This design was run with modified .lib files in place of the original ASAP7 PDK's. Gate delays, capacitances and power were changed (see the excerpt below), so these are not the results of the original ASAP7. The PDK's .lef, .gds and wire RC files are unchanged.

File: config.mk
export PLATFORM = asap7
export DESIGN_NAME = message_loader
export DESIGN_NICKNAME = d
export VERILOG_FILES = /design/src/rtl/message_loader.sv
export SDC_FILE = /design/constraint.sdc
export NUM_CORES = 1
export LEC_CHECK = 0
export BUFFER_PORTS_ARGS = -buffer_cell BUFx2_ASAP7_75t_R
export CAP_MARGIN = 20
export CORE_AREA = 1 1 17.6 17.8
export CORNER = TC
export CTS_CLUSTER_DIAMETER = 20
export DETAILED_ROUTE_END_ITERATION = 7
export DIE_AREA = 0 0 18.6 18.8
export HOLD_SLACK_MARGIN = 5.0
export PLACE_DENSITY = 0.7
export SLEW_MARGIN = 20
export SYNTH_ARGS = -nofsm -noshare
export SYNTH_HDL_FRONTEND = slang
export SYNTH_SLANG_ARGS = --single-unit
export TC_NLDM_LIB_FILES = /design/modified/asap7sc7p5t_AO_RVT_TT_nldm_211120.lib /design/modified/asap7sc7p5t_INVBUF_RVT_TT_nldm_220122.lib /design/modified/asap7sc7p5t_OA_RVT_TT_nldm_211120.lib /design/modified/asap7sc7p5t_SIMPLE_RVT_TT_nldm_211120.lib /design/modified/asap7sc7p5t_SEQ_RVT_TT_nldm_220123.lib
File: constraint.sdc
# times in ps, capacitances in fF
create_clock -name clk -period 610 [get_ports clk]
set_input_delay 152.5 -clock clk [delete_from_list [all_inputs] [get_ports clk]]
set_output_delay 152.5 -clock clk [all_outputs]
set_load 2 [all_outputs]
File: src/rtl/message_loader.sv
// message_loader
//   Upstream feeder for the 4-digit rotating seven-segment display. Holds a
//   16 x 4-bit message memory, loads characters from the slide switches on a
//   debounced write button, clears the whole message on a debounced clear
//   button, and presents four consecutive characters starting at the
//   display's rotation pointer.
//
// Ports
//   clk       system clock, rising edge
//   reset     asynchronous active-low reset
//   sw        character to write
//   btn_wr    raw write pushbutton (active-high, asynchronous)
//   btn_clr   raw clear pushbutton (active-high, asynchronous)
//   rd_base   rotation pointer from the display stage
//   char0..3  mem[rd_base + N mod 16], registered
//   wr_ptr    index of the next entry to be written
//   busy      high while a clear sweep is in progress
module message_loader #(
    parameter logic [19:0] DEBOUNCE_CYCLES = 20'd1000000,
    parameter logic [3:0]  CLEAR_VAL       = 4'hF
) (
    input  logic       clk,
    input  logic       reset,
    input  logic [3:0] sw,
    input  logic       btn_wr,
    input  logic       btn_clr,
    input  logic [3:0] rd_base,
    output logic [3:0] char0,
    output logic [3:0] char1,
    output logic [3:0] char2,
    output logic [3:0] char3,
    output logic [3:0] wr_ptr,
    output logic       busy
);

    localparam logic IDLE  = 1'b0;
    localparam logic CLEAR = 1'b1;

    // Bit 0 is the write button, bit 1 the clear button.
    logic [1:0] btn_raw;
    logic [1:0] pulse_vec;
    logic       wr_pulse;
    logic       clr_pulse;

    assign btn_raw   = {btn_clr, btn_wr};
    assign wr_pulse  = pulse_vec[0];
    assign clr_pulse = pulse_vec[1];

    // Button conditioning: 2-flop synchronizer, consecutive-sample debouncer,
    // registered rising-edge pulse. Press-to-pulse latency is
    // DEBOUNCE_CYCLES + 3 clocks.
    generate
        for (genvar gi = 0; gi < 2; gi++) begin : g_btn
            logic        meta_reg;
            logic        sync_reg;
            logic        db_reg;
            logic        db_d_reg;
            logic        pulse_reg;
            logic [19:0] cnt_reg;

            always_ff @(posedge clk or negedge reset) begin
                if (!reset) begin
                    meta_reg  <= 1'b0;
                    sync_reg  <= 1'b0;
                    db_reg    <= 1'b0;
                    db_d_reg  <= 1'b0;
                    pulse_reg <= 1'b0;
                    cnt_reg   <= 20'd0;
                end else begin
                    meta_reg  <= btn_raw[gi];
                    sync_reg  <= meta_reg;
                    db_d_reg  <= db_reg;
                    pulse_reg <= db_reg & ~db_d_reg;
                    // Any sample that agrees with the accepted level restarts
                    // the run, so bounces never accumulate.
                    if (sync_reg != db_reg) begin
                        if (cnt_reg == DEBOUNCE_CYCLES - 20'd1) begin
                            db_reg  <= sync_reg;
                            cnt_reg <= 20'd0;
                        end else begin
                            cnt_reg <= cnt_reg + 20'd1;
                        end
                    end else begin
                        cnt_reg <= 20'd0;
                    end
                end
            end

            assign pulse_vec[gi] = pulse_reg;
        end
    endgenerate

    // Control FSM
    logic       state_reg;
    logic [3:0] clr_idx_reg;
    logic [3:0] wr_ptr_reg;
    logic       busy_reg;

    // Single memory write port shared by the load path and the clear sweep.
    logic       mem_we;
    logic [3:0] mem_addr;
    logic [3:0] mem_data;

    always_comb begin
        mem_we   = 1'b0;
        mem_addr = wr_ptr_reg;
        mem_data = sw;
        if (state_reg == CLEAR) begin
            mem_we   = 1'b1;
            mem_addr = clr_idx_reg;
            mem_data = CLEAR_VAL;
        end else if (!clr_pulse && wr_pulse) begin
            // A clear in the same cycle wins and the write is dropped.
            mem_we = 1'b1;
        end
    end

    always_ff @(posedge clk or negedge reset) begin
        if (!reset) begin
            state_reg   <= IDLE;
            clr_idx_reg <= 4'd0;
            wr_ptr_reg  <= 4'd0;
            busy_reg    <= 1'b0;
        end else begin
            case (state_reg)
                IDLE: begin
                    if (clr_pulse) begin
                        state_reg   <= CLEAR;
                        clr_idx_reg <= 4'd0;
                        busy_reg    <= 1'b1;
                    end else if (wr_pulse) begin
                        wr_ptr_reg <= wr_ptr_reg + 4'd1;
                    end
                end
                default: begin
                    // Pulses are ignored here: writes are dropped and a
                    // second clear does not restart the sweep.
                    clr_idx_reg <= clr_idx_reg + 4'd1;
                    if (clr_idx_reg == 4'd15) begin
                        state_reg  <= IDLE;
                        busy_reg   <= 1'b0;
                        wr_ptr_reg <= 4'd0;
                    end
                end
            endcase
        end
    end

    // Message memory. Kept in flops: reset must restore the identity pattern
    // and four entries are read every cycle.
    logic [15:0][3:0] mem_flat;

    generate
        for (genvar gi = 0; gi < 16; gi++) begin : g_mem
            logic [3:0] entry_reg;

            always_ff @(posedge clk or negedge reset) begin
                if (!reset) begin
                    entry_reg <= 4'(gi);
                end else if (mem_we && mem_addr == 4'(gi)) begin
                    entry_reg <= mem_data;
                end
            end

            assign mem_flat[gi] = entry_reg;
        end
    endgenerate

    // Read window; 4-bit sums wrap modulo 16.
    logic [3:0] rd_addr1;
    logic [3:0] rd_addr2;
    logic [3:0] rd_addr3;
    logic [3:0] char0_reg;
    logic [3:0] char1_reg;
    logic [3:0] char2_reg;
    logic [3:0] char3_reg;

    assign rd_addr1 = rd_base + 4'd1;
    assign rd_addr2 = rd_base + 4'd2;
    assign rd_addr3 = rd_base + 4'd3;

    always_ff @(posedge clk or negedge reset) begin
        if (!reset) begin
            char0_reg <= 4'd0;
            char1_reg <= 4'd1;
            char2_reg <= 4'd2;
            char3_reg <= 4'd3;
        end else begin
            char0_reg <= mem_flat[rd_base];
            char1_reg <= mem_flat[rd_addr1];
            char2_reg <= mem_flat[rd_addr2];
            char3_reg <= mem_flat[rd_addr3];
        end
    end

    assign char0  = char0_reg;
    assign char1  = char1_reg;
    assign char2  = char2_reg;
    assign char3  = char3_reg;
    assign wr_ptr = wr_ptr_reg;
    assign busy   = busy_reg;

endmodule

File: asap7_excerpts/config.mk
# From asap7/config.mk (excerpt)
# The design's config.mk overrides what is set with ?=.
export DONT_USE_CELLS          = *x1p*_ASAP7* *xp*_ASAP7*
export DONT_USE_CELLS          += SDF* ICG*
export IO_PLACER_H             ?= M4
export IO_PLACER_V             ?= M5
export MIN_ROUTING_LAYER       ?= M2
export MIN_CLK_ROUTING_LAYER   ?= M4
export MAX_ROUTING_LAYER       ?= M7
File: asap7_excerpts/tech.lef
# From asap7/lef/asap7_tech_1x_201209.lef (excerpt)
LAYER M2
  TYPE ROUTING ;
  DIRECTION HORIZONTAL ;
  WIDTH 0.018 ;
  PITCH 0.045 0.036 ;
END M2
LAYER M3
  TYPE ROUTING ;
  DIRECTION VERTICAL ;
  PITCH 0.036 ;
  WIDTH 0.018 ;
END M3
LAYER M4
  TYPE ROUTING ;
  DIRECTION HORIZONTAL ;
  PITCH 0.048 ;
  WIDTH 0.024 ;
END M4
LAYER M5
  TYPE ROUTING ;
  DIRECTION VERTICAL ;
  PITCH 0.048 ;
  WIDTH 0.024 ;
END M5
LAYER M6
  TYPE ROUTING ;
  DIRECTION HORIZONTAL ;
  PITCH 0.064 ;
  WIDTH 0.032 ;
END M6
LAYER M7
  TYPE ROUTING ;
  DIRECTION VERTICAL ;
  PITCH 0.064 ;
  WIDTH 0.032 ;
  TYPE ROUTING ;
  DIRECTION VERTICAL ;
END M7
# From asap7/lef/asap7sc7p5t_28_R_1x_220121a.lef (excerpt)
SITE asap7sc7p5t
  CLASS CORE ;
  SIZE 0.054 BY 0.270 ;
END asap7sc7p5t
File: asap7_excerpts/setRC.tcl
# From asap7/setRC.tcl (excerpt)
# kohm/um and fF/um, for estimates until the routed wires are extracted.
set_layer_rc -layer M2 -resistance 4.62311E-02 -capacitance 1.84542E-01
set_layer_rc -layer M3 -resistance 3.63251E-02 -capacitance 1.53955E-01
set_layer_rc -layer M4 -resistance 2.03083E-02 -capacitance 1.89434E-01
set_layer_rc -layer M5 -resistance 1.93005E-02 -capacitance 1.71593E-01
set_layer_rc -layer M6 -resistance 1.18619E-02 -capacitance 1.76146E-01
set_layer_rc -layer M7 -resistance 1.25311E-02 -capacitance 1.47030E-01
set_wire_rc -signal -resistance 3.23151E-02 -capacitance 1.73323E-01
set_wire_rc -clock -resistance 5.13971E-02 -capacitance 1.44549E-01
File: asap7_excerpts/modified/cells.lib
/* modified .lib (not the original values) */
/* Excerpt of the modified library that the flow read. It holds, for a selection of cell families,
   the type with the most total area after synthesis of the first run. Some cells of the worst setup
   path after layout of the first run are included. Delay tables are given for some arcs of that
   path, cut to the rows and columns near its slews and loads. Where several tables fit an arc's
   edges, the slowest sets its delay; tables that set no delay on this path are left out. Further
   tables are examples, with their first few index points only. Units and nominal conditions, the
   same in each file, are given once. Everything else is left out. */
/* /design/modified/asap7sc7p5t_AO_RVT_TT_nldm_211120.lib (modified) */
library (asap7sc7p5t_AO_RVT_TT_nldm_211120) {
  delay_model : table_lookup;
  capacitive_load_unit (1,ff);
  leakage_power_unit : "1pW";
  time_unit : "1ps";
  voltage_unit : "1V";
  nom_voltage : 0.7;
  lu_table_template (delay_template_7x7_x1) {
    variable_1 : input_net_transition;
    variable_2 : total_output_net_capacitance;
  }
  cell (AO21x1_ASAP7_75t_R) {
    area : 0.08748;
    leakage_power () {
      value : 304.546;
    }
    pin (Y) {
      direction : output;
      function : "(A1 * A2) + (B)";
      max_capacitance : 46.08;
    }
    pin (A1) {
      direction : input;
      capacitance : 0.567145;
    }
    pin (A2) {
      direction : input;
      capacitance : 0.58142;
    }
    pin (B) {
      direction : input;
      capacitance : 0.582152;
    }
  }
  cell (AO32x1_ASAP7_75t_R) {
    area : 0.11664;
    pin (Y) {
      direction : output;
      function : "(A1 * A2 * A3) + (B1 * B2)";
      max_capacitance : 46.08;
      timing () {
        related_pin : "A3";
        timing_sense : positive_unate;
        timing_type : combinational;
        when : "(A1 * A2 * B1 * !B2)";
        cell_fall (delay_template_7x7_x1) {
          index_1 ("5, 10, 20");
          index_2 ("5.76, 11.52");
          values ( \
            "52.0328, 72.2281", \
            "53.5668, 73.7478", \
            "56.4172, 76.6184" \
          );
        }
      }
    }
    pin (A1) {
      direction : input;
      capacitance : 0.512447;
    }
    pin (A2) {
      direction : input;
      capacitance : 0.425209;
    }
    pin (A3) {
      direction : input;
      capacitance : 0.474634;
    }
    pin (B1) {
      direction : input;
      capacitance : 0.451912;
    }
    pin (B2) {
      direction : input;
      capacitance : 0.409156;
    }
  }
}
/* /design/modified/asap7sc7p5t_INVBUF_RVT_TT_nldm_220122.lib (modified) */
library (asap7sc7p5t_INVBUF_RVT_TT_nldm_211120) {
  lu_table_template (delay_template_7x7_x1) {
    variable_1 : input_net_transition;
    variable_2 : total_output_net_capacitance;
  }
  cell (BUFx2_ASAP7_75t_R) {
    area : 0.0729;
    leakage_power () {
      value : 268.759;
    }
    pin (Y) {
      direction : output;
      function : "A";
      max_capacitance : 92.16;
    }
    pin (A) {
      direction : input;
      capacitance : 0.657163;
    }
  }
  cell (BUFx3_ASAP7_75t_R) {
    area : 0.08748;
    pin (Y) {
      direction : output;
      function : "A";
      max_capacitance : 92.16;
      timing () {
        related_pin : "A";
        timing_sense : positive_unate;
        timing_type : combinational;
        cell_fall (delay_template_7x7_x1) {
          index_1 ("20, 40, 80");
          index_2 ("23.04, 46.08");
          values ( \
            "51.4064, 78.706", \
            "58.5127, 85.7659", \
            "68.6798, 95.9441" \
          );
        }
      }
    }
    pin (A) {
      direction : input;
      capacitance : 0.774396;
    }
  }
  cell (INVx1_ASAP7_75t_R) {
    area : 0.04374;
    leakage_power () {
      value : 132.501;
    }
    pin (Y) {
      direction : output;
      function : "!A";
      max_capacitance : 46.08;
      timing () {
        related_pin : "A";
        timing_sense : negative_unate;
        timing_type : combinational;
        cell_rise (delay_template_7x7_x1) {
          index_1 ("5, 10, 20");
          index_2 ("0.72, 1.44, 2.88");
          values ( \
            "7.52879, 10.727, 16.9773", \
            "9.4823, 12.6613, 18.8711", \
            "12.6366, 16.6428, 23.0694" \
          );
        }
      }
    }
    pin (A) {
      direction : input;
      capacitance : 0.805906;
    }
  }
}
/* /design/modified/asap7sc7p5t_OA_RVT_TT_nldm_211120.lib (modified) */
library (asap7sc7p5t_OA_RVT_TT_nldm_211120) {
  lu_table_template (delay_template_7x7_x1) {
    variable_1 : input_net_transition;
    variable_2 : total_output_net_capacitance;
  }
  power_lut_template (power_template_7x7_x1) {
    variable_1 : input_transition_time;
    variable_2 : total_output_net_capacitance;
  }
  cell (OA21x2_ASAP7_75t_R) {
    area : 0.10206;
    leakage_power () {
      value : 444.555;
    }
    pin (Y) {
      direction : output;
      function : "(A1 * B) + (A2 * B)";
      max_capacitance : 92.16;
      timing () {
        related_pin : "A2";
        timing_sense : positive_unate;
        timing_type : combinational;
        cell_rise (delay_template_7x7_x1) {
          index_1 ("80, 160");
          index_2 ("1.44, 2.88, 5.76");
          values ( \
            "41.2741, 45.4396, 52.5373", \
            "51.6981, 56.0954, 63.3302" \
          );
        }
      }
      internal_power () {
        related_pin : "B";
        when : "(!A1 * A2)";
        rise_power (power_template_7x7_x1) {
          index_1 ("5, 10");
          index_2 ("1.44, 2.88");
          values ( \
            "0.217973, 0.228506", \
            "0.213326, 0.223542" \
          );
        }
      }
    }
    pin (A1) {
      direction : input;
      capacitance : 0.743277;
    }
    pin (A2) {
      direction : input;
      capacitance : 0.783754;
    }
    pin (B) {
      direction : input;
      capacitance : 0.767356;
    }
  }
}
/* /design/modified/asap7sc7p5t_SIMPLE_RVT_TT_nldm_211120.lib (modified) */
library (asap7sc7p5t_SIMPLE_RVT_TT_nldm_211120) {
  lu_table_template (delay_template_7x7_x1) {
    variable_1 : input_net_transition;
    variable_2 : total_output_net_capacitance;
  }
  power_lut_template (power_template_7x7_x1) {
    variable_1 : input_transition_time;
    variable_2 : total_output_net_capacitance;
  }
  cell (AND2x2_ASAP7_75t_R) {
    area : 0.08748;
    pin (Y) {
      direction : output;
      function : "(A * B)";
      max_capacitance : 92.16;
      timing () {
        related_pin : "A";
        timing_sense : positive_unate;
        timing_type : combinational;
        cell_fall (delay_template_7x7_x1) {
          index_1 ("20, 40, 80, 160");
          index_2 ("1.44, 2.88");
          values ( \
            "25.1654, 28.2462", \
            "31.7396, 34.9091", \
            "41.5895, 44.9928", \
            "55.4643, 59.2311" \
          );
        }
      }
    }
    pin (A) {
      direction : input;
      capacitance : 0.705656;
    }
    pin (B) {
      direction : input;
      capacitance : 0.76843;
    }
  }
  cell (AND3x1_ASAP7_75t_R) {
    area : 0.08748;
    leakage_power () {
      value : 250.892;
    }
    pin (Y) {
      direction : output;
      function : "(A * B * C)";
      max_capacitance : 46.08;
    }
    pin (A) {
      direction : input;
      capacitance : 0.861042;
    }
    pin (B) {
      direction : input;
      capacitance : 0.807402;
    }
    pin (C) {
      direction : input;
      capacitance : 0.806343;
    }
  }
  cell (NAND2x1_ASAP7_75t_R) {
    area : 0.08748;
    leakage_power () {
      value : 155.1;
    }
    pin (Y) {
      direction : output;
      function : "(!A) + (!B)";
      max_capacitance : 46.08;
      internal_power () {
        related_pin : "B";
        rise_power (power_template_7x7_x1) {
          index_1 ("5, 10");
          index_2 ("0.72, 1.44");
          values ( \
            "0.176444, 0.183463", \
            "0.169503, 0.175002" \
          );
        }
      }
    }
    pin (A) {
      direction : input;
      capacitance : 1.43577;
    }
    pin (B) {
      direction : input;
      capacitance : 1.43598;
    }
  }
  cell (NAND3x1_ASAP7_75t_R) {
    area : 0.16038;
    pin (Y) {
      direction : output;
      function : "(!A) + (!B) + (!C)";
      max_capacitance : 46.08;
      timing () {
        related_pin : "C";
        timing_sense : negative_unate;
        timing_type : combinational;
        cell_rise (delay_template_7x7_x1) {
          index_1 ("80, 160");
          index_2 ("5.76, 11.52");
          values ( \
            "66.8324, 91.4078", \
            "92.1539, 122.801" \
          );
        }
      }
    }
    pin (A) {
      direction : input;
      capacitance : 1.87569;
    }
    pin (B) {
      direction : input;
      capacitance : 1.82748;
    }
    pin (C) {
      direction : input;
      capacitance : 1.7516;
    }
  }
  cell (NOR2x1_ASAP7_75t_R) {
    area : 0.08748;
    leakage_power () {
      value : 116.529;
    }
    pin (Y) {
      direction : output;
      function : "(!A * !B)";
      max_capacitance : 46.08;
      timing () {
        related_pin : "A";
        timing_sense : negative_unate;
        timing_type : combinational;
        cell_rise (delay_template_7x7_x1) {
          index_1 ("5, 10");
          index_2 ("0.72, 1.44");
          values ( \
            "11.8701, 15.4584", \
            "13.7931, 17.4097" \
          );
        }
      }
    }
    pin (A) {
      direction : input;
      capacitance : 1.08147;
    }
    pin (B) {
      direction : input;
      capacitance : 1.09855;
    }
  }
  cell (OR3x1_ASAP7_75t_R) {
    area : 0.08748;
    leakage_power () {
      value : 208.44;
    }
    pin (Y) {
      direction : output;
      function : "(A) + (B) + (C)";
      max_capacitance : 46.08;
      timing () {
        related_pin : "A";
        timing_sense : positive_unate;
        timing_type : combinational;
        cell_rise (delay_template_7x7_x1) {
          index_1 ("5, 10");
          index_2 ("0.72, 1.44");
          values ( \
            "14.3691, 17.6742", \
            "16.1788, 19.4777" \
          );
        }
      }
    }
    pin (A) {
      direction : input;
      capacitance : 0.63883;
    }
    pin (B) {
      direction : input;
      capacitance : 0.597307;
    }
    pin (C) {
      direction : input;
      capacitance : 0.597616;
    }
  }
  cell (TIEHIx1_ASAP7_75t_R) {
    area : 0.04374;
    leakage_power () {
      value : 1.89396;
    }
    pin (H) {
      direction : output;
      function : "1";
    }
  }
  cell (XNOR2x2_ASAP7_75t_R) {
    area : 0.16038;
    leakage_power () {
      value : 397.382;
    }
    pin (Y) {
      direction : output;
      function : "(A * B) + (!A * !B)";
      max_capacitance : 92.16;
      timing () {
        related_pin : "A";
        timing_sense : positive_unate;
        timing_type : combinational;
        when : "B";
        cell_rise (delay_template_7x7_x1) {
          index_1 ("5, 10, 20");
          index_2 ("1.44, 2.88, 5.76");
          values ( \
            "30.1645, 35.2553, 43.9976", \
            "31.755, 36.845, 45.5891", \
            "34.8517, 39.9249, 48.6365" \
          );
        }
      }
    }
    pin (A) {
      direction : input;
      capacitance : 1.23527;
    }
    pin (B) {
      direction : input;
      capacitance : 1.19424;
    }
  }
}
/* /design/modified/asap7sc7p5t_SEQ_RVT_TT_nldm_220123.lib (modified) */
library (asap7sc7p5t_SEQ_RVT_TT_nldm_220123) {
  lu_table_template (delay_template_7x7) {
    variable_1 : input_net_transition;
    variable_2 : total_output_net_capacitance;
  }
  power_lut_template (passive_power_template_7x1) {
    variable_1 : input_transition_time;
  }
  cell (DFFASRHQNx1_ASAP7_75t_R) {
    area : 0.37908;
    leakage_power () {
      value : 718.502;
    }
    pin (QN) {
      direction : output;
      function : "IQN";
      max_capacitance : 46.08;
      timing () {
        related_pin : "CLK";
        timing_sense : non_unate;
        timing_type : rising_edge;
        cell_fall (delay_template_7x7) {
          index_1 ("20, 40");
          index_2 ("1.44, 2.88, 5.76");
          values ( \
            "77.7568, 88.9366, 105.457", \
            "84.7247, 95.9079, 112.434" \
          );
        }
      }
    }
    pin (CLK) {
      direction : input;
      capacitance : 0.661946;
      internal_power () {
        when : "(!D * !RESETN * !SETN * !QN)";
        rise_power (passive_power_template_7x1) {
          index_1 ("5, 10, 20");
          values ( \
            "0.331097, 0.327494, 0.321443" \
          );
        }
      }
    }
    pin (D) {
      direction : input;
      capacitance : 0.803201;
    }
    pin (RESETN) {
      direction : input;
      capacitance : 1.0579;
    }
    pin (SETN) {
      direction : input;
      capacitance : 1.54361;
    }
    ff (IQN,IQNN) {
      clear : "!SETN";
      clocked_on : "CLK";
      next_state : "!D";
      preset : "!RESETN";
    }
  }
}
(results with the modified .lib)
======== Word level (Yosys, flattened, before mapping) ========
Index checks and enable logic that the tools add are counted.
word-level totals
  register bits ........................... 140
  latch bits .............................. 0
  memory bits (writable) .................. 0
  bits in read-only memories .............. 0
  bits of input ports ..................... 12
  output and inout port bits .............. 21
  logic and storage cells ................. 126
  memories ................................ 0
operators by class
  $add $sub $neg .......................... 7
  multiply operators ...................... 0
  divide/modulo/power cells ............... 0
  magnitude comparators ................... 4
  equality and inequality tests ........... 22
  shift operators ......................... 0
  mux-type cells .......................... 28
  bitwise operators ....................... 4
  reduce and logical (&&, ||, !) cells .... 25
operators with widths
  operator                                                number
  two-way mux 20 bit                                      4
  binary-select mux 4 bit (select 4 bit)                  4
  two-way mux 4 bit                                       12
  adder 20 x 1 -> 20 bit (second input constant)          2
  == test 20 bit (second input constant)                  2
  == test 4 bit (second input constant)                   9
  < comparator 4 x 5 -> 1 bit (second input constant)     4
  logical AND 1 bit                                       17
  == test 4 x 3 -> 1 bit (second input constant)          4
  adder 4 x 1 -> 4 bit (second input constant)            3
  adder 4 x 2 -> 4 bit (second input constant)            2
  == test 4 x 2 -> 1 bit (second input constant)          2
  two-way mux 1 bit                                       8
  AND reduction 2 bit                                     3
  == test 4 x 1 -> 1 bit (second input constant)          1
  zero test 4 bit                                         1
  inequality test 2 x 1 -> 1 bit (second input constant)  2
  nonzero test 2 bit                                      2
  AND reduction 3 bit                                     1
  bitwise AND 1 bit                                       2
  inequality test 1 bit                                   2
  NOT 1 bit                                               2
  zero test 1 bit                                         1

======== Longest topological paths before layout ========
Gate-level depths: netlist of the first run.
  word-level depth ........................ 5
  gate-level depth with buffers ........... 8

======== Least setup slack after synthesis of the first run ========
No wires, ideal clock.
  kind .................................... input to register
  start point ............................. input rd_base[1]
  end point ............................... register char2_reg[3], in the netlist char2[3]
  library setup time ...................... 10.8 ps
  data arrival time ....................... 408.6 ps
  setup slack ............................. 190.5 ps
  cell stages on the path ................. 7
  path through ............................ BUFx2 -> BUFx3 -> BUFx2 -> NOR2x1 -> OA211x2 -> OR3x1 -> OA21x2
between the ends
  longest elaborated chain between the ends .. 3
ends and longest elaborated chain
  item                                     line  RTL
  from (decl)                              27    input logic [3:0] rd_base,
  adder 4 x 2 -> 4 bit                     179   assign rd_addr2 = rd_base + 4'd2;
  binary-select mux 4 bit (select 4 bit)   191   char2_reg <= mem_flat[rd_addr2];
  two-way mux 4 bit (not written as such)  191
  to (signal assigned)                     191
  to (decl)                                175   logic [3:0] char2_reg;
No other way between the ends. The select of a mux whose other input is x is not followed.
A chain may end at the register's enable or synchronous reset.

======== Worst setup path in the final report of the first run ========
  start point ............................. register state_reg
  end point ............................... register g_mem[12].entry_reg[1]
between the ends
  longest elaborated chain between the ends .. 3
  elaborated cells on any way between the ends .. 5
ends and longest elaborated chain
  item                    line  RTL
  from (decl)             94    logic state_reg;
  from (signal assigned)  120   state_reg <= IDLE;
  from (signal assigned)  128   state_reg <= CLEAR;
  from (signal assigned)  140   state_reg <= IDLE;
  two-way mux 4 bit       108   if (state_reg == CLEAR) begin
  == test 4 bit           160   end else if (mem_we && mem_addr == 4'(gi)) begin
  logical AND 1 bit       160
  to (signal assigned)    159   entry_reg <= 4'(gi);
  to (signal assigned)    161   entry_reg <= mem_data;
  to (decl)               155   logic [3:0] entry_reg;
Several ways; a longest one is shown, not always the timed one.

======== The excerpt's cells in the synthesized netlist of the first run ========
cells by type
  cell type                      number  area (µm²)
  DFFASRHQNx1                    140     53.071
  NAND2x1                        175     15.309
  OA21x2                         100     10.206
  AO21x1                         58      5.074
  BUFx2                          65      4.738
  INVx1                          105     4.593
  AND3x1                         44      3.849
  OR3x1                          43      3.762
  AND2x2                         33      2.887
  NOR2x1                         28      2.449
  XNOR2x2                        11      1.764
  AO32x1                         5       0.583
  NAND3x1                        3       0.481
  BUFx3                          2       0.175
  TIEHIx1                        1       0.044
  types not in the excerpt (21)  176     21.258
  total                          989     130.243

======== Slew, load and delay along the final worst setup path of the first run ========
With extracted wires. A load is pins plus wire; the timer also models wire resistance, so a delay can differ from the table's value at that load.
launch
  kind .................................... register to register
  launch clock arrival .................... 103.9 ps
arcs
  cell type    timing arc  edge in and out  wire delay to the input (ps)  slew at the input (ps)  fanout  load (fF)  arc delay (ps)  output arrival (ps)
  DFFASRHQNx1  CLK->QN     rise->fall       0.0                           23.2                    6       5.25       103.5           207.3
  BUFx3        A->Y        fall->fall       0.2                           68.1                    25      25.94      66.7            274.2
  AND2x2       A->Y        fall->fall       1.9                           75.2                    1       0.64       38.5            314.7
  AO32x1       A3->Y       fall->fall       0.1                           9.9                     9       11.20      71.5            386.2
  NAND3x1      C->Y        fall->rise       2.1                           91.6                    8       11.45      93.6            481.8
  OA21x2       A2->Y       rise->rise       5.3                           135.2                   1       0.90       46.8            534.0
at the end point
  data arrival time ....................... 534.1 ps
  required time ........................... 688.3 ps
  setup slack ............................. 154.3 ps

(results with the modified .lib)
==> results.md, run 1 <==
* Status: finished clean
* Initial drt markers at 257
* RSZ-0062 raised after global routing: false
* Largest net degree at the start of global routing at 72
* Fin. Hold Viols at 0
* H-tree depth at 4
* CP Class: flip-flop to flip-flop
* Vias in the first global route at 7943
* Max FFs per register at 64
* Most frequent cell after synthesis: NAND2x1
* Fin crit share at 0.7471
* Syn Inst Count at 989
* Relative slew slack at 0.5774
* Initial core utilization at 0.4786
* Post-synthesis sequential area ratio at 0.4075
* Seq pwr share at 0.335
* Final setup viols at 0
* Tot GR Track Use at 0.09310
* P&R area growth vs syn at 11.23%
* Slew @ Worst Pin at 135.2 ps
* Comb power frac at 0.162
* Synth cell count leaders: NAND2x1, DFFASRHQNx1, INVx1
* CTS root buf: BUFx4
* Grt ovf at 0
* DRC violations left at 0
* NetSw at 0.2289 mW
* Fin Setup TNS at 0 ps
* Dpl ws at 135.3 ps
* Ys async rst share at 1.000
* GP Congestion at 0.5822
* Worst reg2reg setup slack at 154 ps
* WP data arrival at 534 ps
* Final Max Slew Viols at 0
* Final non-filler cell total at 1258
* DIE HEIGHT at 18.80 um
* Site Rows at 61
* Hold Worst Slack at 30.16 ps
* Detailed-route via count at 9369
* R2R Path End: g_mem[12].entry_reg[1]$_DFFE_PN0P_
* Pwr Total at 0.6196 mW
* Ports at 33
* Resize count post-CTS at 0
* DPL Wire Length at 1.959 mm
* Main area contributors after synthesis: DFFASRHQNx1, NAND2x1, OA21x2, OA211x2, AO21x1
* Sink Count at 140
* Fraction of layout instances using a drive strength above 1 at 0.2835
* Post-synth top area share at 0.4075
* CTS Buffer Depth at 2
* Diodes inserted at 0
* P_leak at 248.1 nW
* Switching part of the total at 0.3695
* Hold crit path type: input port to async pin
* WP data required at 688 ps
* Num CTS Buffers at 17
* Nets at 1135
* 1st-pass router iterations at 4
* Seq cells post-synth at 140
* Netlist cell types at 36
* Drt via density at 7.448
* Crit path to: g_mem[12].entry_reg[1]$_DFFE_PN0P_
* Final min period at 455.7 ps
* Crit-path max FO at 25
* Syn. warnings at 1
* Clock skew at 9.004 ps
* CP Launch Point: state_reg$_DFF_PN0_
* Internal power at 0.3904 mW
* Post-CTS setup buffers at 0
* Mapped Area at 130.2 um^2
* Avg Synthesized Cell Area at 0.1317 um^2
* Main synth FF type: DFFASRHQNx1
* Port Buffers at 32
* Clock power share at 0.504
* Core ar. at 272.2 um^2
* Max Clock Freq at 2194 MHz
* Area leader, netlist: DFFASRHQNx1
* Pwr per Cell Area at 4277 nW/um^2
* Setup crit start kind: flip-flop
* Setup WS post-layout at 154.3 ps
* Die Area at 349.7 um^2
* R2R cell count at 5
* Clk pin slew, worst setup/hold paths at 23 ps
* First-pass GRT wire length at 4.115 mm
* Skew-Pair Late Insertion Delay at 104 ps
* VDD IR-drop max at 2.282 mV
* Placed cell count at 1224
* Die W at 18.60 um
* Setup crit end kind: flip-flop
* Hold-fix buffers at CTS at 0
* Drt wl/cell at 2.134 um
* CTS tree: done
* Max-Cap Viols at 0
* DRT Wirelength at 2.684 mm
* Post-route ant nets at 0
* R2R Path Start: state_reg$_DFF_PN0_
==> stage by stage <==
| step | instance area, um^2 | utilization |
|---|---|---|
| 2_1_floorplan | 136.3 | - |
| 3_3_place_gp | 138.2 | 0.5078 |
| 3_5_place_dp | 138.2 | 0.5078 |
| 4_1_cts | 144.0 | 0.5291 |
| 5_1_grt | 144.9 | 0.5323 |
| 6_report | 144.9 | 0.5323 |
==> metal layers <==
layer | up-vias | global-route usage | wire (um)
M1 | 3496 | - | -
M2 | 5298 | 0.2251 | 1038
M3 | 538 | 0.1940 | 1364
M4 | 37 | 0.01547 | 232
M5 | 0 | 0.02062 | 48
M6 | 0 | 0 | 0
M7 | - | 0 | 0
==> power groups by stage <==
stage                     clock network [mW]  registers, mW  logic, mW
after CTS                              0.314          0.208     0.0979
after floorplan                            0          0.213     0.0783
after global placement                     0          0.214     0.0973
final                                  0.312          0.207      0.100
after detailed placement                   0          0.214     0.0978
after global routing                   0.323          0.208      0.104
==> layout by cell type, fill, tap and decap left out, types with 2 or more instances in the layout <==
| master | count |
|---|---|
| AND3x1 | 44 |
| AOI211x1 | 2 |
| AOI21x1 | 5 |
| BUFx16f | 3 |
| BUFx2 | 29 |
| OA21x2 | 100 |
| OR2x2 | 10 |
| AO222x2 | 3 |
| INVx8 | 2 |
| XNOR2x2 | 11 |
| AO22x1 | 7 |
| NAND2x1 | 175 |
| OR5x1 | 3 |
| AND5x1 | 2 |
| AO21x1 | 58 |
| TIEHIx1 | 140 |
| OR4x1 | 18 |
| AO32x1 | 5 |
| OR3x1 | 43 |
| AND4x1 | 10 |
| AO221x1 | 7 |
| NOR3x1 | 3 |
| INVx3 | 3 |
| OA211x2 | 75 |
| NOR2x1 | 28 |
| INVx4 | 2 |
| DFFASRHQNx1 | 140 |
| BUFx10 | 16 |
| INVx6 | 3 |
| BUFx6f | 3 |
| BUFx24 | 2 |
| INVx1 | 104 |
| XOR2x2 | 7 |
| NAND3x1 | 3 |
| AOI22x1 | 3 |
| AND2x2 | 33 |
| BUFx3 | 12 |
| OAI21x1 | 13 |
==> kinds of logic after synthesis <==
kind of cell | share of synthesized area
AOI/OAI and AO/OA | 0.2335
xor gates and xnor gates | 0.02351
buffers and inverters | 0.07679
DFF | 0.4075
other | 0.0003358
and+or+nand+nor | 0.2584
==> layout make-up <==
| type | instances | area (um^2) |
|---|---|---|
| Fill cell | 1460 | 127.3 |
| Inverter | 105 | 4.607 |
| Clock inverter | 12 | 1.458 |
| Timing Repair Buffer | 47 | 4.593 |
| Tie cell | 140 | 6.124 |
| Sequential cell | 140 | 53.07 |
| Tap cell | 122 | 3.558 |
| Multi-Input combinational cell | 672 | 67.13 |
| Clock buffer | 20 | 4.330 |
==> critical path, stage by stage, from the launching register on <==
cell and delay [ps]:
DFFASRHQNx1 103, BUFx3 67, AND2x2 39, AO32x1 72
NAND3x1 94, OA21x2 47
==> worst min path at each step <==
stage                                      from                       endpoint  slack (ps)
global route                              reset  g_btn[1].cnt_reg[5]$_DFF_PN0_          25
CTS                                      btn_wr    g_btn[0].meta_reg$_DFF_PN0_          44
detailed placement  g_btn[0].meta_reg$_DFF_PN0_    g_btn[0].sync_reg$_DFF_PN0_          61
finish                                    reset  g_btn[1].cnt_reg[5]$_DFF_PN0_          30
global placement    g_btn[1].meta_reg$_DFF_PN0_    g_btn[1].sync_reg$_DFF_PN0_          60
floorplan           g_btn[0].meta_reg$_DFF_PN0_    g_btn[0].sync_reg$_DFF_PN0_          60
Note: power is estimated with default switching activity, not from simulation.
==> inputs of run 2 (changes only) <==
==> constraint.sdc (replaced) <==
# times in ps, capacitances in fF
create_clock -name clk -period 420 [get_ports clk]
set_input_delay 105 -clock clk [delete_from_list [all_inputs] [get_ports clk]]
set_output_delay 105 -clock clk [all_outputs]
set_load 2 [all_outputs]
(results with the modified .lib)
==> run 2 against run 1 <==
- sequential share of layout area down 0.22 points
- total power up 39%
- setup slack worse by 140 ps
- sequential power up 45%
- critical endpoint is now wr_ptr[1]
- die area unchanged
- register-to-register slack worse by 120 ps
- clock skew up 0.54 ps
- clock power up 33%
- non-clock buffer count up 18
- first-iteration DRC count up 30%
==> results.md, run 2 (synthesis gave the netlist of run 1 again) <==
* Max Clock Freq at 2487 MHz
* Hold Worst Slack at 6.466 ps
* Fraction of layout instances using a drive strength above 1 at 0.2940
* Site Rows at 61
* Clock skew at 9.545 ps
* Post-route ant nets at 0
* Final min period at 402.0 ps
* 1st-pass router iterations at 4
* Detailed-route via count at 9333
* Fill cell count at 1471
* Commonest non-fill, non-tap cells in the layout: NAND2x1, DFFASRHQNx1, TIEHIx1
* Largest net degree at the start of global routing at 71
* Final Max Slew Viols at 0
* Core ar. at 272.2 um^2
* CTS root buf: BUFx4
* Clk pin slew, worst setup/hold paths at 21 ps
* P_leak at 250.7 nW
* First-pass GRT wire length at 4.231 mm
* CTS tree: done
* CP bufs+invs at 2
* Diodes inserted at 0
* Num CTS Buffers at 17
* H-tree depth at 4
* Setup crit start kind: flip-flop
* Drt via density at 7.320
* CP Class: flip-flop to primary output
* VDD IR-drop max at 2.995 mV
* Final core utilization at 0.5356
* Crit path cell chain: INVx1, BUFx2
* Skew-Pair Late Insertion Delay at 105 ps
* Setup crit end kind: primary output
* DPL Wire Length at 1.994 mm
* Sink Count at 140
* Relative slew slack at 0.2510
* Slowest cell on the critical path: DFFASRHQNx1
* Initial core utilization at 0.4786
* P&R area growth vs syn at 11.91%
* Busiest grt layer: M2
* Fin crit share at 0.9572
* Hold crit path type: input port to async pin
* CP peak stage delay at 109 ps
* Vias in the first global route at 8180
* WP data arrival at 297 ps
* Pwr per Cell Area at 5919 nW/um^2
* Commonest non-fill, non-tap cell in the layout: NAND2x1
* Die Area at 349.7 um^2
* Max-Cap Viols at 0
* GP Congestion at 0.6077
* Resize count post-CTS at 0
* Ports at 33
* DIE HEIGHT at 18.80 um
* Crit-path max FO at 6
* M3 Use GR at 0.2000
* Tot GR Track Use at 0.09479
* Grt ovf at 0
* Crit path max-delay family: flip-flops
* DRC violations left at 0
* Grt M2 use at 0.2257
* Pwr Total at 0.8627 mW
* WP data required at 315 ps
* Port Buffers at 32
* RSZ-0062 raised after global routing: false
* Fin Setup TNS at 0 ps
* Max FFs per register at 64
* DRT Wirelength at 2.691 mm
* CTS Buffer Depth at 2
* Drt wl/cell at 2.111 um
* Slew @ Worst Pin at 239.7 ps
* Final setup viols at 0
* Initial drt markers at 334
* Nets at 1153
* Fin. Hold Viols at 0
* M4 usage at 0.02051
* Die W at 18.60 um
* Status: finished clean
run 2: metrics by stage:
step	cell area, um^2	std cells	setup WS [ps]
after floorplan	136.3	1128	21.04
after global placement	140.2	1242	26.87
after detailed placement	140.2	1242	25.08
after CTS	145.8	1275	16.20
after global routing	145.8	1275	6.887
final	145.8	1275	17.97
run 2: timing repair:
action	4_1_cts	5_1_grt
setup buffers	0	0
hold buffers	2	0
endpoints found under the hold margin	2	0
run 2: path summary, 6_finish.rpt:
| path | endpoint | slack (ps) | start | cells after the start |
|---|---|---|---|---|
| setup / recovery | wr_ptr[1] | 18 | wr_ptr[1]$_DFFE_PN0P_ | 2 |
| hold / removal | g_mem[4].entry_reg[0]$_DFFE_PN0P_ | 6 | reset | 1 |
| setup reg to reg | g_mem[8].entry_reg[3]$_DFFE_PN1P_ | 30 | state_reg$_DFF_PN0_ | 7 |
| hold reg to reg | g_btn[1].sync_reg$_DFF_PN0_ | 55 | g_btn[1].meta_reg$_DFF_PN0_ | 1 |
| max in group asynchronous | char3[1]$_DFF_PN1_ | 273 | reset | 1 |
| min in group clk | g_btn[0].meta_reg$_DFF_PN0_ | 17 | btn_wr | 2 |
run 2: metal layers:
layer	wire length (um)	vias up	share of wire
M1	-	3531	-
M2	1014	5243	0.38
M3	1385	523	0.51
M4	252	33	0.094
M5	35	3	0.013
M6	4	0	0.0015
M7	0	-	0
run 2: cell type report:
| cell class | count | area (um^2) | share of cell area |
|---|---|---|---|
| Multi-Input combinational cell | 672 | 67.13 | 0.4605 |
| Sequential cell | 140 | 53.07 | 0.3641 |
| Inverter | 105 | 4.607 | 0.03161 |
| Tie cell | 140 | 6.124 | 0.04201 |
| Clock inverter | 11 | 1.458 | 0.01000 |
| Clock buffer | 20 | 3.907 | 0.02681 |
| Tap cell | 122 | 3.558 | 0.02441 |
| Timing Repair Buffer | 65 | 5.905 | 0.04051 |
run 2: report_power, final:
| part | internal (mW) | switching, mW | leakage, nW |
|---|---|---|---|
| logic | 0.0571 | 0.0921 | 185 |
| clock network | 0.191 | 0.223 | 14.7 |
| registers | 0.296 | 0.00406 | 50.9 |
| total | 0.543 | 0.319 | 251 |
==> inputs of run 3 (changes only) <==
--- a/config.mk
+++ b/config.mk
@@ -13,7 +13,7 @@
 export DETAILED_ROUTE_END_ITERATION = 7
 export DIE_AREA = 0 0 18.6 18.8
 export HOLD_SLACK_MARGIN = 5.0
-export PLACE_DENSITY = 0.7
+export PLACE_DENSITY = 0.72
 export SLEW_MARGIN = 20
 export SYNTH_ARGS = -nofsm -noshare
 export SYNTH_HDL_FRONTEND = slang
==> constraint.sdc (replaced) <==
# times in ps, capacitances in fF
create_clock -name clk -period 360 [get_ports clk]
set_input_delay 90 -clock clk [delete_from_list [all_inputs] [get_ports clk]]
set_output_delay 90 -clock clk [all_outputs]
set_load 2 [all_outputs]
(results with the modified .lib)
==> run 3 against run 2 <==
- the run now ends with setup timing unresolved
- sequential power up 16%
- critical path depth increased by 5
- flip-flop and latch count unchanged
- combinational power is 24% higher
- non-clock buffer count is 69 higher
- first-iteration DRC count decreased by 24%
- clock skew rose by 4.2 ps
- hold slack better by 12 ps
- clock power is 14% higher
- wire length grew 2.7%
- largest cell class unchanged
==> results.md, run 3 (synthesis gave the netlist of run 1 again) <==
* Largest net degree at the start of global routing at 51
* CTS Buffer Depth at 2
* DIE HEIGHT at 18.80 um
* H-tree depth at 4
* 1st-pass router iterations at 4
* P&R area growth vs syn at 17.63%
* Status: finished, violations left
* Commonest non-fill, non-tap cell in the layout: NAND2x1
* Fraction of layout instances using a drive strength above 1 at 0.3459
* Relative slew slack at 0.4543
* Post-route ant nets at 0
* Setup crit start kind: flip-flop
* WP data required at 438 ps
* Max Clock Freq at 2762 MHz
* Drt wl/cell at 2.055 um
* WP data arrival at 440 ps
* Busiest grt layer: M2
* M3 Use GR at 0.2024
* Grt M2 use at 0.2330
* RSZ-0062 raised after global routing: true
* Seq pwr share at 0.347
* VDD IR-drop max at 4.079 mV
* Max FFs per register at 64
* Grt ovf at 0
* Diodes inserted at 0
* Skew-Pair Late Insertion Delay at 109 ps
* Sink Count at 140
* Commonest non-fill, non-tap cells in the layout: NAND2x1, DFFASRHQNx1, TIEHIx1
* Final Max Slew Viols at 0
* Core ar. at 272.2 um^2
* First-pass GRT wire length at 4.328 mm
* Tot GR Track Use at 0.09675
* Dpl ws at 3.777 ps
* Num CTS Buffers at 17
* Switching part of the total at 0.3704
* Initial drt markers at 254
* Final setup viols at 4
* Final min period at 362.1 ps
* Setup WS post-layout at -2.055 ps
* M4 usage at 0.01805
* Site Rows at 61
* Final core utilization at 0.5629
* Clock power share at 0.470
* P_leak at 282.0 nW
* Slew @ Worst Pin at 174.6 ps
* CTS tree: done
* Internal power at 0.6335 mW
* Nets at 1222
* Clk pin slew, worst setup/hold paths at 20 ps
* NetSw at 0.3729 mW
* Initial core utilization at 0.4786
* Comb power frac at 0.184
* Clock skew at 13.70 ps
* Ports at 33
* Vias in the first global route at 8482
* Die W at 18.60 um
* Fill cell count at 1457
* Pwr Total at 1.007 mW
* GP Congestion at 0.5937
* Hold crit path type: input port to flip-flop
* DRC violations left at 0
* Crit-path max FO at 9
* CTS root buf: BUFx4
* Failing checks: setup timing
* Pwr per Cell Area at 6571 nW/um^2
* Drt via density at 7.272
* DRT Wirelength at 2.764 mm
* Max-Cap Viols at 0
* Detailed-route via count at 9781
* Die Area at 349.7 um^2
* Setup crit end kind: flip-flop
* Fin crit share at 1.006
* Port Buffers at 32
* CP Class: flip-flop to flip-flop
* DPL Wire Length at 2.056 mm
* Fin. Hold Viols at 0
==> run 3: critical path, stage by stage, from the launching register on <==
cell and delay [ps]:
DFFASRHQNx1 100, BUFx6f 41, BUFx6f 23, OA21x2 41, OR4x1 51, BUFx6f 29
NAND2x1 16, OA21x2 28
==> run 3: path summary, 6_finish.rpt <==
path | start | to | slack (ps) | depth (start not counted)
worst max-delay path | state_reg$_DFF_PN0_ | g_mem[14].entry_reg[1]$_DFFE_PN1P_ | -2 | 7
worst min-delay path | btn_clr | g_btn[1].meta_reg$_DFF_PN0_ | 19 | 3
worst max register to register | state_reg$_DFF_PN0_ | g_mem[14].entry_reg[1]$_DFFE_PN1P_ | -2 | 7
worst min register to register | g_btn[1].meta_reg$_DFF_PN0_ | g_btn[1].sync_reg$_DFF_PN0_ | 52 | 1
max in group asynchronous | reset | g_mem[15].entry_reg[3]$_DFFE_PN1P_ | 205 | 4
min in group asynchronous | reset | g_mem[4].entry_reg[3]$_DFFE_PN0P_ | 24 | 3
==> run 3: power by group through the flow <==
stage                     clock [mW]  combinational (mW)  sequential (mW)
after floorplan                    0               0.133            0.361
after global placement             0               0.181            0.359
after detailed placement           0               0.182            0.360
after CTS                      0.478               0.184            0.349
after global routing           0.492               0.192            0.349
final                          0.473               0.185            0.349
==> run 3: area by class of cell <==
type                    count  area (um^2)  area share
inverters                 105        4.651     0.03036
well taps                 122        3.558     0.02322
repair buffers            134        13.40     0.08746
flip-flops and latches    140        53.07      0.3464
tie cells                 140        6.124     0.03997
multi-input cells         672        67.33      0.4395
clock inverters            11        1.268    0.008279
clock buffers              21        3.805     0.02484
==> run 3: stage by stage <==
step / hold WS, ps / cell area, um^2 / setup TNS (ps) / std cells
5_1_grt: 13.91 / 153.2 / -65.59 / 1345
3_5_place_dp: 60.79 / 146.3 / 0 / 1295
2_1_floorplan: 57.20 / 136.4 / -71.45 / 1128
4_1_cts: 12.31 / 152.2 / 0 / 1337
6_report: 18.78 / 153.2 / -4.880 / 1345
3_3_place_gp: 60.48 / 146.3 / 0 / 1295
==> run 3: metal layers <==
| metal | wire length [um] | vias to the layer above | part of all wire |
|---|---|---|---|
| M4 | 254 | 35 | 0.092 |
| M6 | 0 | 0 | 0 |
| M3 | 1419 | 567 | 0.51 |
| M7 | 0 | - | 0 |
| M2 | 1051 | 5509 | 0.38 |
| M5 | 39 | 0 | 0.014 |
| M1 | - | 3670 | - |
==> run 3: what timing repair did <==
| item | in CTS | in global routing |
|---|---|---|
| endpoints found under the setup margin | 5 | 45 |
| endpoints found under the hold margin | 22 | 2 |
| pin swaps | 0 | 0 |
| gates resized for setup | 3 | 14 |
| hold buffers | 6 | 1 |
| setup buffers | 4 | 7 |
